**config.mk**
```make
export PLATFORM = asap7
export DESIGN_NAME = bnn_activation_collector
export DESIGN_NICKNAME = d
export VERILOG_FILES = /design/src/rtl/bnn_pkg.sv /design/src/rtl/bnn_popcount.sv /design/src/rtl/bnn_activation_collector.sv
export SDC_FILE = /design/constraint.sdc
export NUM_CORES = 1
export LEC_CHECK = 0
export BUFFER_PORTS_ARGS = -buffer_cell BUFx2_ASAP7_75t_R
export CAP_MARGIN = 20
export CORE_ASPECT_RATIO = 1.75
export CORE_MARGIN = 1
export CORE_UTILIZATION = 55
export CORNER = TC
export CTS_BUF_LIST = BUFx2_ASAP7_75t_R BUFx4_ASAP7_75t_R BUFx8_ASAP7_75t_R
export CTS_CLUSTER_SIZE = 40
export DETAILED_ROUTE_END_ITERATION = 8
export GPL_TIMING_DRIVEN = 0
export PLACE_DENSITY = 0.77
export SYNTH_ARGS = -nofsm -noshare
export SYNTH_HDL_FRONTEND = slang
export SYNTH_SLANG_ARGS = --single-unit
export TNS_END_PERCENT = 100
```
**constraint.sdc**
```tcl
# times in ps, capacitances in fF
create_clock -name clk -period 710 [get_ports clk]
set_input_delay 142 -clock clk [delete_from_list [all_inputs] [get_ports clk]]
set_output_delay 142 -clock clk [all_outputs]
set_load 5 [all_outputs]
```
**src/rtl/bnn_pkg.sv**
```systemverilog
// rtl/bnn_pkg.sv - shared parameters and FSM state type for the BNN activation collector
package bnn_pkg;

    localparam int N_BITS_DEF = 8;
    localparam int CNT_W_DEF  = $clog2(N_BITS_DEF + 1);

    typedef enum logic {
        COLLECT = 1'b0,
        HOLD    = 1'b1
    } state_t;

endpackage

```
**src/rtl/bnn_popcount.sv**
```systemverilog
// rtl/bnn_popcount.sv - combinational count of ones in an activation vector
module bnn_popcount #(
    parameter int N_BITS = 8,
    parameter int CNT_W  = $clog2(N_BITS + 1)
) (
    input  logic [N_BITS-1:0] vec,
    output logic [CNT_W-1:0]  count
);

    // Plain adder chain over the vector bits.
    always_comb begin
        count = '0;
        for (int i = 0; i < N_BITS; i++) begin
            count = count + CNT_W'(vec[i]);
        end
    end

endmodule

```
**src/rtl/bnn_activation_collector.sv**
```systemverilog
// rtl/bnn_activation_collector.sv - packs serial binarised neuron bits into vectors with popcount/threshold decision
module bnn_activation_collector
    import bnn_pkg::*;
#(
    parameter int N_BITS = N_BITS_DEF,
    parameter int CNT_W  = CNT_W_DEF
) (
    input  logic              clk,
    input  logic              rst,
    input  logic              clear,
    input  logic              bit_valid,
    input  logic              bit_in,
    input  logic [CNT_W-1:0]  thresh,
    output logic              out_valid,
    input  logic              out_ready,
    output logic [N_BITS-1:0] act_vec,
    output logic [CNT_W-1:0]  popcount,
    output logic              decision,
    output logic              overflow
);

    localparam int               IDX_W = (N_BITS > 1) ? $clog2(N_BITS) : 1;
    localparam logic [CNT_W-1:0] LAST  = CNT_W'(N_BITS - 1);

    state_t             state;
    logic [CNT_W-1:0]   cnt;
    logic [N_BITS-1:0]  shreg;
    logic [N_BITS-1:0]  vec_next;
    logic [N_BITS-1:0]  pc_vec;
    logic [CNT_W-1:0]   pc;
    logic               pc_ge;
    logic               held_dec;
    logic               drain;

    // Vector as it would look with the current bit written at its slot.
    always_comb begin
        vec_next = shreg;
        vec_next[cnt[IDX_W-1:0]] = bit_in;
    end

    // In HOLD the completed vector already sits in shreg; otherwise count the vector being completed.
    assign pc_vec = (state == HOLD) ? shreg : vec_next;
    assign pc_ge  = (pc >= thresh);
    assign drain  = out_valid && out_ready;

    bnn_popcount #(
        .N_BITS (N_BITS),
        .CNT_W  (CNT_W)
    ) u_popcount (
        .vec   (pc_vec),
        .count (pc)
    );

    // Collection FSM, output buffer and sticky overflow flag.
    always_ff @(posedge clk or posedge rst) begin
        if (rst) begin
            state     <= COLLECT;
            cnt       <= '0;
            shreg     <= '0;
            held_dec  <= 1'b0;
            out_valid <= 1'b0;
            act_vec   <= '0;
            popcount  <= '0;
            decision  <= 1'b0;
            overflow  <= 1'b0;
        end else if (clear) begin
            state     <= COLLECT;
            cnt       <= '0;
            shreg     <= '0;
            held_dec  <= 1'b0;
            out_valid <= 1'b0;
            act_vec   <= '0;
            popcount  <= '0;
            decision  <= 1'b0;
            overflow  <= 1'b0;
        end else begin
            case (state)
                COLLECT: begin
                    if (drain) begin
                        out_valid <= 1'b0;
                    end
                    if (bit_valid) begin
                        shreg <= vec_next;
                        if (cnt == LAST) begin
                            cnt <= '0;
                            if (!out_valid || out_ready) begin
                                act_vec   <= vec_next;
                                popcount  <= pc;
                                decision  <= pc_ge;
                                out_valid <= 1'b1;
                            end else begin
                                // Threshold is captured now, not when the vector finally moves.
                                held_dec <= pc_ge;
                                state    <= HOLD;
                            end
                        end else begin
                            cnt <= cnt + CNT_W'(1);
                        end
                    end
                end
                HOLD: begin
                    if (bit_valid) begin
                        overflow <= 1'b1;
                    end
                    // out_valid is always high here, so out_ready alone completes the handshake.
                    if (out_ready) begin
                        act_vec  <= shreg;
                        popcount <= pc;
                        decision <= held_dec;
                        state    <= COLLECT;
                        cnt      <= '0;
                    end
                end
                default: state <= COLLECT;
            endcase
        end
    end

endmodule

```
# Yosys cells after proc, flatten, opt, wreduce, memory -nomap -nowiden
# Index checks and enable logic that the tools add are counted.
# W data, S select, Z words.
dict set report totals {
  inputBits 10
  elab_cells 90
  out_inout_bits 15
  register_bits 29
}
dict set report classes {
  n_eq_ne 7
  n_reduce_logical 12
  mux 50
  magnitude_cmp 3
  n_addsub 8
  n_bitwise 1
}
# cell n
set op_table {}
lappend op_table {{$mux W8} 9}
lappend op_table {{$mux W4} 9}
lappend op_table {{$mux W1} 25}
lappend op_table {{$add A4 B1 Y4} 6}
lappend op_table {{$pmux W4 S2} 2}
lappend op_table {{$pmux W8 S2} 1}
lappend op_table {{$ne A3 B3 Y1 const B} 4}
lappend op_table {{$bwmux W8} 1}
lappend op_table {{$reduce_and A4 Y1} 2}
lappend op_table {{$reduce_and A2 Y1} 3}
lappend op_table {{$reduce_bool A2 Y1} 3}
lappend op_table {{$add A4 B1 Y4 const B} 1}
lappend op_table {{$eq A4 B3 Y1 const B} 1}
lappend op_table {{$ge A4 B4 Y1} 1}
lappend op_table {{$lt A3 B4 Y1 const B} 1}
lappend op_table {{$ne A2 B2 Y1 const B} 2}
lappend op_table {{$pmux W1 S2} 2}
lappend op_table {{$demux W1 S3} 1}
lappend op_table {{$ge A3 B1 Y1 const B} 1}
lappend op_table {{$add A1 B1 Y2} 1}
lappend op_table {{$logic_and A1 B1 Y1} 2}
lappend op_table {{$logic_not A1 Y1} 1}
lappend op_table {{$logic_or A1 B1 Y1} 1}
lappend op_table {{$not A1 Y1} 1}

# Logic depth before layout (Yosys ltp)
# Gate-level depths: netlist of run 1.
dict set report depth {
  ltp_word 19
  ltp_mapped 15
  ltp_nobuf 14
}

# Cells and area by module
# Synthesis of run 1 repeated with hierarchy kept, for this count alone.
dict set report hier_totals {
  cells_unflattened 224
  hier_area_um2 28.008
}
# mod n_inst cells_per_inst seq_area_each_um2 area_each_um2
set by_module_without_submodules {}
lappend by_module_without_submodules {bnn_activation_collector 1 203 10.993 25.865}
lappend by_module_without_submodules {bnn_popcount 1 21 0.000 2.143}

# Least setup slack after synthesis of run 1
# No wires, ideal clock.
dict set report synth_timing {
  path_type {input-to-reg}
  from {input bit_in}
  to {register decision}
  n_path_buf 0
  path_slack_ps 76.1
  stages 14
  setup_time_ps 18.9
  t_arrival_ps 615.0
  required_ps 691.1
  path_cell_list {INVx2 -> OR4x1 -> AND2x2 -> XNOR2x2 -> FAx1 -> FAx1 -> INVx1 -> FAx1 -> XNOR2x2 -> XNOR2x2 -> MAJx2 -> AOI21x1 -> AND4x1 -> OA22x2}
}
dict set report synth_via {
  elab_chain_len 15
}
# element line
set synth_lines {}
lappend synth_lines {{start, declared} bnn_activation_collector.sv:12} ;# input logic bit_in,
lappend synth_lines {{$bwmux W8 *} bnn_activation_collector.sv:38} ;# vec_next[cnt[IDX_W-1:0]] = bit_in;
lappend synth_lines {{$mux W8 *} bnn_activation_collector.sv:42} ;# assign pc_vec = (state == HOLD) ? shreg : vec_next;
lappend synth_lines {{$add A1 B1 Y2} bnn_popcount.sv:14} ;# count = count + CNT_W'(vec[i]);
lappend synth_lines {{$add A4 B1 Y4 (5 in a row)} bnn_popcount.sv:14}
lappend synth_lines {{$add A4 B1 Y4 *} bnn_popcount.sv:14}
lappend synth_lines {{$ge A4 B4 Y1 *} bnn_activation_collector.sv:43} ;# assign pc_ge = (pc >= thresh);
lappend synth_lines {{$mux W1 *} bnn_activation_collector.sv:86} ;# if (!out_valid || out_ready) begin
lappend synth_lines {{$mux W1 *} bnn_activation_collector.sv:84} ;# if (cnt == LAST) begin
lappend synth_lines {{$mux W1 *} bnn_activation_collector.sv:82} ;# if (bit_valid) begin
lappend synth_lines {{$pmux W1 S2 *} bnn_activation_collector.sv:77} ;# case (state)
lappend synth_lines {{$mux W1 *} bnn_activation_collector.sv:66} ;# end else if (clear) begin
lappend synth_lines {{end signal, assigned} bnn_activation_collector.sv:89} ;# decision <= pc_ge;
lappend synth_lines {{end signal, assigned} bnn_activation_collector.sv:109} ;# decision <= held_dec;
lappend synth_lines {{end, declared} bnn_activation_collector.sv:18} ;# output logic decision,
# Every way passes the cells marked *; elsewhere a longest branch is shown, timed or not. The select of a mux whose other input is x is not followed.
# A chain may end at the register's enable or synchronous reset.

# Worst setup path after layout of run 1
# Ends and elaborated chain as after synthesis.

==> results of run 1 <==
kinds of logic after synthesis:
| kind of cell | after synthesis | share of synthesized area [%] |
|---|---|---|
| and+or+nand+nor | 79 | 24.1 |
| AOI/OAI and AO/OA | 67 | 26.6 |
| buffers and inverters | 40 | 7.58 |
| DFF | 29 | 36.4 |
| xor gates and xnor gates | 5 | 2.71 |
| adders and majority gates | 4 | 2.46 |
| other | 1 | 0.145 |
cell type report:
type / instances / area [um2] / area share (%)
repair buffers: 24 / 1.75 / 4.89
plain buffers: 12 / 1.04 / 2.89
flip-flops and latches: 29 / 11.0 / 30.7
inverters: 28 / 1.25 / 3.50
well taps: 70 / 2.04 / 5.70
multi-input cells: 155 / 16.9 / 47.1
tie cells: 29 / 1.27 / 3.54
clock buffers: 7 / 0.612 / 1.71
cells in the mapped netlist:
master,instances
DFFASRHQNx1,29
AO21x1,26
INVx1,26
AND3x1,15
NAND2x1,13
AND2x2,12
NOR2x1,11
OAI22x1,10
OR3x1,10
BUFx2,9
OAI21x1,6
AND4x1,5
AOI21x1,5
OR2x2,5
OR4x1,5
AO32x1,4
XNOR2x2,4
AO221x1,3
FAx1,3
OA21x2,3
AO31x2,2
AOI221x1,2
BUFx6f,2
INVx2,2
AO211x2,1
AO22x1,1
AO22x2,1
AOI22x1,1
BUFx3,1
MAJx2,1
NAND2x2,1
NAND3x1,1
OA211x2,1
OA22x2,1
OR2x6,1
TIEHIx1,1
XNOR2x1,1
registers in the layout, summed over array words and instances, names as in the netlist:
name	flops
act_vec	8
cnt	4
state	1
overflow	1
decision	1
out_valid	1
popcount	4
shreg	8
held_dec	1
stage by stage:
stage	worst slack (ps)	total power, mW	util (%)	instance area, um2
after floorplan	76.1	0.0750	-	31.4
after global placement	1.54	0.0820	67.0	35.2
after detailed placement	-0.718	0.0823	67.0	35.2
after CTS	48.0	0.110	68.1	35.8
after global routing	32.4	0.115	68.1	35.8
final	52.1	0.110	68.1	35.8
worst register-to-register path: cells and delay by family (launching register included):
kind	cells	stage delay [ps]
flops	1	88
buf+inv	3	94
compound gates	4	128
fa+ha+maj	3	184
simple gates	2	60
xor+xnor	2	64
cell usage in the layout (no fill, tap or decap), drive strengths merged, types with 10 or more instances in the layout:
cell type  count
NOR2          11
TIEHI         29
NAND2         14
DFFASRHQN     29
AO21          26
BUF           43
OAI22         10
INV           28
OR3           10
AND3          15
AND2          12
final timing paths:
kind / slack (ps) / cells after the start / start / endpoint
max: 52 / 15 / bit_in / decision$_DFFE_PP0P_
min: 55 / 1 / act_vec[0]$_DFFE_PP0P_ / act_vec[0]$_DFFE_PP0P_
max reg2reg: 75 / 14 / cnt[0]$_DFFE_PP0P_ / decision$_DFFE_PP0P_
min reg2reg: 55 / 1 / act_vec[0]$_DFFE_PP0P_ / act_vec[0]$_DFFE_PP0P_
max in group asynchronous: 519 / 2 / rst / act_vec[4]$_DFFE_PP0P_
min in group asynchronous: 150 / 2 / rst / cnt[3]$_DFFE_PP0P_
metal layers:
layer | share of wire [%] | up-vias
M4 | 6.8 | 19
M1 | - | 864
M7 | 0 | -
M3 | 58 | 111
M6 | 0 | 0
M5 | 3.6 | 0
M2 | 31 | 1212
report_power, final:
part	total, mW	switching (mW)	internal, mW
Sequential	0.0356	0.00317	0.0325
Combinational	0.0459	0.0279	0.0180
Clock	0.0283	0.0151	0.0132
==> results.yml, run 1 <==
die:
  core-area_um2: 52.6
  initial_core_util_pct: 57.4
  die_y_um: 11.8
  die_area_um2: 89.7
  die_width_um: 7.60
  ios: 25
  row_count: 35
global_routing:
  grt_pass1_wl_um: 990
  use_m2_pct: 15.6
  m3_usage_pct: 20.4
  grtUsagem4_pct: 2.24
  track_usage_pct: 8.51
  top_usage_layer: "M3"
  grt_pass1_vias: 2148
  overflow: 0
  grt_max_degree: 30
finish:
  syn_to_final_growth_pct: 18.6
  diodes: 0
  drive_gt1_share_pct: 27.5
  fin_cells: 354
  nNetsFinal: 297
  nFillCells: 332
critical_path:
  worstPathRequired_ps: 741
  crit_path_cell_trace: "BUFx2 > INVx2 > OR4x1 > AND2x2 > XNOR2x2 > FAx1 > FAx1 > INVx1 > FAx1 > INVx1 > AO211x2 > OA211x2 > XNOR2x1 > AND4x1 > OA22x2"
  path_common_cell: "FAx1"
  start_kind: "input port"
  path_class: "in2reg"
  critPathCaptureType: "register"
  max_stage_delay_ps: 88
  crit_arrival_ps: 689
  crit_family: "adder cells"
  critPathSlowestCell: "FAx1"
  path_buf_inv: 4
  cp_max_fo: 7
run:
  maxCapViolCount: 0
timing:
  slew_violations: 0
  rsz0062_at_grt: "no"
  finalSetupViolCount: 0
  timing.fmax_ghz: 1.52
  finalHoldViolations: 0
  max_slew.worst_pin.slew_ps: 240
  holdWs_ps: 55.4
  period_share_pct: 92.7
  fin_crit_ps: 658
  finalSetupTns_ps: 0
  max_slew_margin_pct: 24.9
  skew_ps: 4.25
synth:
  synth_top_area_share_pct: 36.4
  yosys-top-cells-area: "DFFASRHQNx1 36%, AO21x1 7.5%, OAI22x1 4.8%"
  avgSynthCellArea_um2: 0.134
  synth_top_cell_by_area: "DFFASRHQNx1"
  synth.distinct_cells: 37
  yosysWarnings: 1
  synthCells: 225
  synth-seq-cells: 29
  seq_area_frac_synth_pct: 36.4
  synth_area_um2: 30.2
clock_network:
  h-tree-depth: 2
  cts_sinks: 29
  tritoncts: "done"
  cts_setup_buffers: 0
  path_clk_slew_ps: 25
  cts_buffers: 5
  clk_latency_ps: 49
  clockBufferDepth: 2
  ctsHoldBuffers: 0
  cts-resized-gates: 0
  root_buffer: "BUFx2"
pwr:
  power_density_nw_per_um2: 3070
  power_leakage_nw: 26.1
  peakVddDrop_mv: 2.15
place:
  gp_congestion: 0.521
  post-place-cells: 347
  dp_hpwl_um: 479
  portBuffers: 24
route:
  via_per_inst: 6.23
  dr.pass1.iters: 4
  route.m4.wl_um: 40
  totalWireLength_um: 585
  ant_nets: 0
  dr_total_vias: 2206
  wl_m3_um: 342
  drc_errors: 0
  drt_iter0_markers: 24
  drt-m2-wl_um: 181
  wire_per_inst_um: 1.65
run_status:
  status: "complete, no violations"
min_path:
  worstHoldPathType: "reg2reg"
(Power assumes the default switching activity.)
==> inputs of run 2 (changes only) <==
--- a/config.mk
+++ b/config.mk
@@ -7,11 +7,10 @@
 export LEC_CHECK = 0
 export BUFFER_PORTS_ARGS = -buffer_cell BUFx2_ASAP7_75t_R
 export CAP_MARGIN = 20
-export CORE_ASPECT_RATIO = 1.75
 export CORE_MARGIN = 1
 export CORE_UTILIZATION = 55
 export CORNER = TC
-export CTS_BUF_LIST = BUFx2_ASAP7_75t_R BUFx4_ASAP7_75t_R BUFx8_ASAP7_75t_R
+export CTS_BUF_LIST = BUFx16f_ASAP7_75t_R
 export CTS_CLUSTER_SIZE = 40
 export DETAILED_ROUTE_END_ITERATION = 8
 export GPL_TIMING_DRIVEN = 0
==> results.yml, run 2 (synthesized netlist as in run 1, its figures left out) <==
critical_path:
  crit_family: "adder cells"
  path_class: "in2reg"
  cp_max_fo: 7
  crit_arrival_ps: 689
  path_buf_inv: 4
  critPathSlowestCell: "FAx1"
  critPathCaptureType: "register"
  start_kind: "input port"
  max_stage_delay_ps: 88
  crit_path_cell_trace: "BUFx2 > INVx2 > OR4x1 > AND2x2 > XNOR2x2 > FAx1 > FAx1 > INVx1 > FAx1 > INVx1 > AO211x2 > OA211x2 > XNOR2x1 > AND4x1 > OA22x2"
  path_common_cell: "FAx1"
  worstPathRequired_ps: 729
place:
  portBuffers: 24
  dp_hpwl_um: 450
  gp_congestion: 0.538
min_path:
  worstHoldPathType: "reg2reg"
pwr:
  power_density_nw_per_um2: 4160
  total_power_mw: 0.152
  power_leakage_nw: 28.1
  peakVddDrop_mv: 1.37
route:
  drt_iter0_markers: 39
  dr_total_vias: 2261
  totalWireLength_um: 568
  drc_errors: 0
  via_per_inst: 6.69
  wire_per_inst_um: 1.68
  ant_nets: 0
  dr.pass1.iters: 3
finish:
  syn_to_final_growth_pct: 20.7
  multi_input_area_um2: 16.9
  diodes: 0
  top_regs: "act_vec: 8 flops, shreg: 8 flops"
  nNetsFinal: 297
  layout.cells.most_common: "BUFx2"
  drive_gt1_share_pct: 27.1
  nFillCells: 305
  ff_latch_area_um2: 11.0
  final_cell_mix: "33 x BUFx2, 29 x DFFASRHQNx1, 29 x TIEHIx1"
clock_network:
  root_buffer: "BUFx16f"
  tritoncts: "done"
  cts_sinks: 29
  clockBufferDepth: 2
  h-tree-depth: 2
  clk_latency_ps: 39
  cts_setup_buffers: 0
  path_clk_slew_ps: 9
  cts_buffers: 5
  ctsHoldBuffers: 0
  cts-resized-gates: 0
timing:
  slew_violations: 0
  max_slew_margin_pct: 23.3
  finalSetupTns_ps: 0
  max_slew.worst_pin.slew_ps: 246
  skew_ps: 2.34
  finalHoldViolations: 0
  finalSetupViolCount: 0
  fin_crit_ps: 669
  timing.fmax_ghz: 1.49
  period_share_pct: 94.2
  rsz0062_at_grt: "no"
die:
  core-area_um2: 53.5
  row_count: 27
  die_area_um2: 88.5
  ios: 25
  initial_core_util_pct: 56.4
  die_width_um: 9.41
  die_y_um: 9.41
global_routing:
  grt_pass1_vias: 2120
  grt_pass1_wl_um: 958
  track_usage_pct: 8.47
  grt_max_degree: 30
  overflow: 0
run:
  maxCapViolCount: 0
run_status:
  status: "complete, no violations"
==> run 2: cell count changes in the layout (fill, tap and decap cells not counted) <==
cell     change
INVx2        +1
BUFx8        -1
BUFx2        -6
INVx1        +1
BUFx16f      +5
==> run 2: stage by stage <==
| stage | utilization (%) | setup WS, ps | std cells | hold WS, ps | instance area [um2] |
|---|---|---|---|---|---|
| detailed placement | 64.9 | 5.31 | 331 | 56.0 | 34.7 |
| global route | 68.1 | 19.4 | 338 | 58.8 | 36.4 |
| CTS | 68.1 | 43.5 | 338 | 55.9 | 36.4 |
| finish | 68.1 | 40.9 | 338 | 55.6 | 36.4 |
| global placement | 64.9 | 12.5 | 331 | 54.9 | 34.7 |
| floorplan | - | 76.1 | 253 | 53.1 | 31.4 |
==> run 2: cell type report <==
type                            count  area share (%)
Clock inverter                      2           0.280
Tap cell                           54            4.32
Tie cell                           29            3.48
Timing Repair Buffer               24            4.80
Sequential cell                    29            30.2
Clock buffer                        5            4.40
Inverter                           28            3.44
Multi-Input combinational cell    155            46.3
Buffer                             12            2.84
==> run 2: worst reg2reg max path, stage by stage (launching register included) <==
cell         delay, ps
DFFASRHQNx1         80
INVx1               45
AO31x2              38
AND2x2              25
XNOR2x2             37
FAx1                67
FAx1                89
INVx1               19
FAx1                31
INVx1               31
AO211x2             35
OA211x2             32
XNOR2x1             26
AND4x1              33
OA22x2              23
==> run 2: report_power, final <==
group | internal (mW) | switching, mW | leakage, nW
sequential | 0.0330 | 0.00311 | 4.19
clock | 0.0490 | 0.0207 | 2.63
combinational | 0.0180 | 0.0278 | 21.3
total | 0.0999 | 0.0516 | 28.1
==> run 2: worst paths after layout <==
kind,start,end,slack [ps],cells past startpoint
worst max register to register,cnt[0]$_DFFE_PP0P_,decision$_DFFE_PP0P_,80,14
worst max-delay path,bit_in,decision$_DFFE_PP0P_,41,15
max in group asynchronous,rst,shreg[2]$_DFFE_PP0P_,504,2
min in group asynchronous,rst,overflow$_DFFE_PP0P_,166,2
worst min register to register,cnt[3]$_DFFE_PP0P_,cnt[3]$_DFFE_PP0P_,56,1
worst min-delay path,cnt[3]$_DFFE_PP0P_,cnt[3]$_DFFE_PP0P_,56,1
==> run 2: layer usage <==
layer  wire, um  GRT usage, %  vias to the layer above  share of wire [%]
M7            0             0                        -                  0
M6            0             0                        0                  0
M5           16          2.63                        0                2.8
M4           50          2.38                       15                8.8
M3          286          17.8                      130                 50
M2          215          18.2                     1252                 38
M1            -             -                      864                  -
==> inputs of run 3 (changes only) <==
--- a/config.mk
+++ b/config.mk
@@ -5,8 +5,10 @@
 export SDC_FILE = /design/constraint.sdc
 export NUM_CORES = 1
 export LEC_CHECK = 0
+export ABC_CLOCK_PERIOD_IN_PS = 710
 export BUFFER_PORTS_ARGS = -buffer_cell BUFx2_ASAP7_75t_R
 export CAP_MARGIN = 20
+export CORE_ASPECT_RATIO = 1.75
 export CORE_MARGIN = 1
 export CORE_UTILIZATION = 55
 export CORNER = TC
==> results.yml, run 3 (synthesized netlist as in run 1, its figures left out) <==
run_status:
  status: "complete, no violations"
global_routing:
  track_usage_pct: 8.61
  grt_max_degree: 30
  grt_pass1_wl_mm: 1.00
  overflow: 0
  grt_pass1_vias: 2173
clock_network:
  h-tree-depth: 2
  path_clk_slew_ps: 8
  cts-resized-gates: 0
  cts_buffers: 5
  clk_latency_ps: 39
  clockBufferDepth: 2
  cts_sinks: 29
  cts_setup_buffers: 0
  ctsHoldBuffers: 0
  tritoncts: "done"
  root_buffer: "BUFx16f"
route:
  drt_iter0_markers: 28
  dr_total_vias: 2276
  drc_errors: 0
  totalWireLength_um: 594
  ant_nets: 0
  wire_per_inst_um: 1.68
  via_per_inst: 6.43
  dr.pass1.iters: 2
finish:
  top_regs: "act_vec: 8 flops, shreg: 8 flops"
  nNetsFinal: 297
  fin_cells: 354
  diodes: 0
  fin_util_pct: 70.2
  syn_to_final_growth_pct: 22.3
  final_cell_mix: "33 x BUFx2, 29 x DFFASRHQNx1, 29 x TIEHIx1"
  drive_gt1_share_pct: 27.1
  layout.cells.most_common: "BUFx2"
critical_path:
  worstPathRequired_ps: 729
  critPathCaptureType: "register"
  cp_max_fo: 7
  crit_arrival_ps: 691
  path_class: "in2reg"
  start_kind: "input port"
pwr:
  power_density_nw_per_um2: 4110
  power_leakage_nw: 28.1
  peakVddDrop_mv: 3.05
  total_power_mw: 0.152
place:
  post-place-cells: 347
  gp_congestion: 0.521
  portBuffers: 24
  dp_hpwl_um: 479
timing:
  fin_crit_ps: 672
  max_slew_margin_pct: 24.7
  timing.fmax_ghz: 1.49
  slew_violations: 0
  max_slew.worst_pin.slew_ps: 241
  skew_ps: 2.13
  finalHoldViolations: 0
  finalSetupTns_ps: 0
  finalSetupViolCount: 0
  period_share_pct: 94.6
  rsz0062_at_grt: "no"
die:
  ios: 25
  initial_core_util_pct: 57.4
  die_area_um2: 89.7
  row_count: 35
  die_y_um: 11.8
  die_width_um: 7.60
  core-area_um2: 52.6
run:
  maxCapViolCount: 0
min_path:
  worstHoldPathType: "reg2reg"
-- run 3: cell counts in the layout (fill, tap and decap cells not counted) --
No cell type changed its count.
-- run 3: metal layers --
layer	track usage [%]	wire length (um)
M7	0	0
M6	0	0
M5	2.81	24
M4	2.10	41
M3	20.7	346
M2	15.7	182
-- run 3: critical path: stages --
cell,delay (ps)
BUFx2,23
INVx2,19
OR4x1,55
AND2x2,32
XNOR2x2,31
FAx1,65
FAx1,88
INVx1,19
FAx1,31
INVx1,30
AO211x2,35
OA211x2,32
XNOR2x1,28
AND4x1,34
OA22x2,23
-- run 3: path summary, 6_finish.rpt --
kind	end	slack (ps)	startpoint	depth (start not counted)
min in group asynchronous	out_valid$_DFFE_PP0P_	164	rst	2
hold reg to reg	act_vec[0]$_DFFE_PP0P_	57	act_vec[0]$_DFFE_PP0P_	1
setup / recovery	decision$_DFFE_PP0P_	38	bit_in	15
max in group asynchronous	popcount[1]$_DFFE_PP0P_	506	rst	2
hold / removal	act_vec[0]$_DFFE_PP0P_	57	act_vec[0]$_DFFE_PP0P_	1
setup reg to reg	decision$_DFFE_PP0P_	78	cnt[0]$_DFFE_PP0P_	14
-- run 3: layout make-up --
cell class	instances	area, um2
multi-input combinational	155	16.9
fill	318	15.7
sequential	29	11.0
tap	70	2.04
timing repair buffer	24	1.75
clock buffer	5	1.60
tie	29	1.27
inverter	28	1.25
buffer	12	1.04
clock inverter	2	0.102
-- run 3: where the power goes --
part,switching [mW],internal [mW],total (mW)
Combinational,0.0281,0.0180,0.0461
Clock,0.0205,0.0490,0.0695
Sequential,0.00316,0.0330,0.0361
Total,0.0517,0.100,0.152
-- run 3: metrics by stage --
stage	instance area [um2]	hold slack, ps	setup WS [ps]
after detailed placement	35.2	56.9	-0.718
after floorplan	31.4	53.1	76.1
after global placement	35.2	55.3	1.54
after global routing	36.9	58.0	17.1
after CTS	36.9	56.8	35.8
final	36.9	56.5	38.2
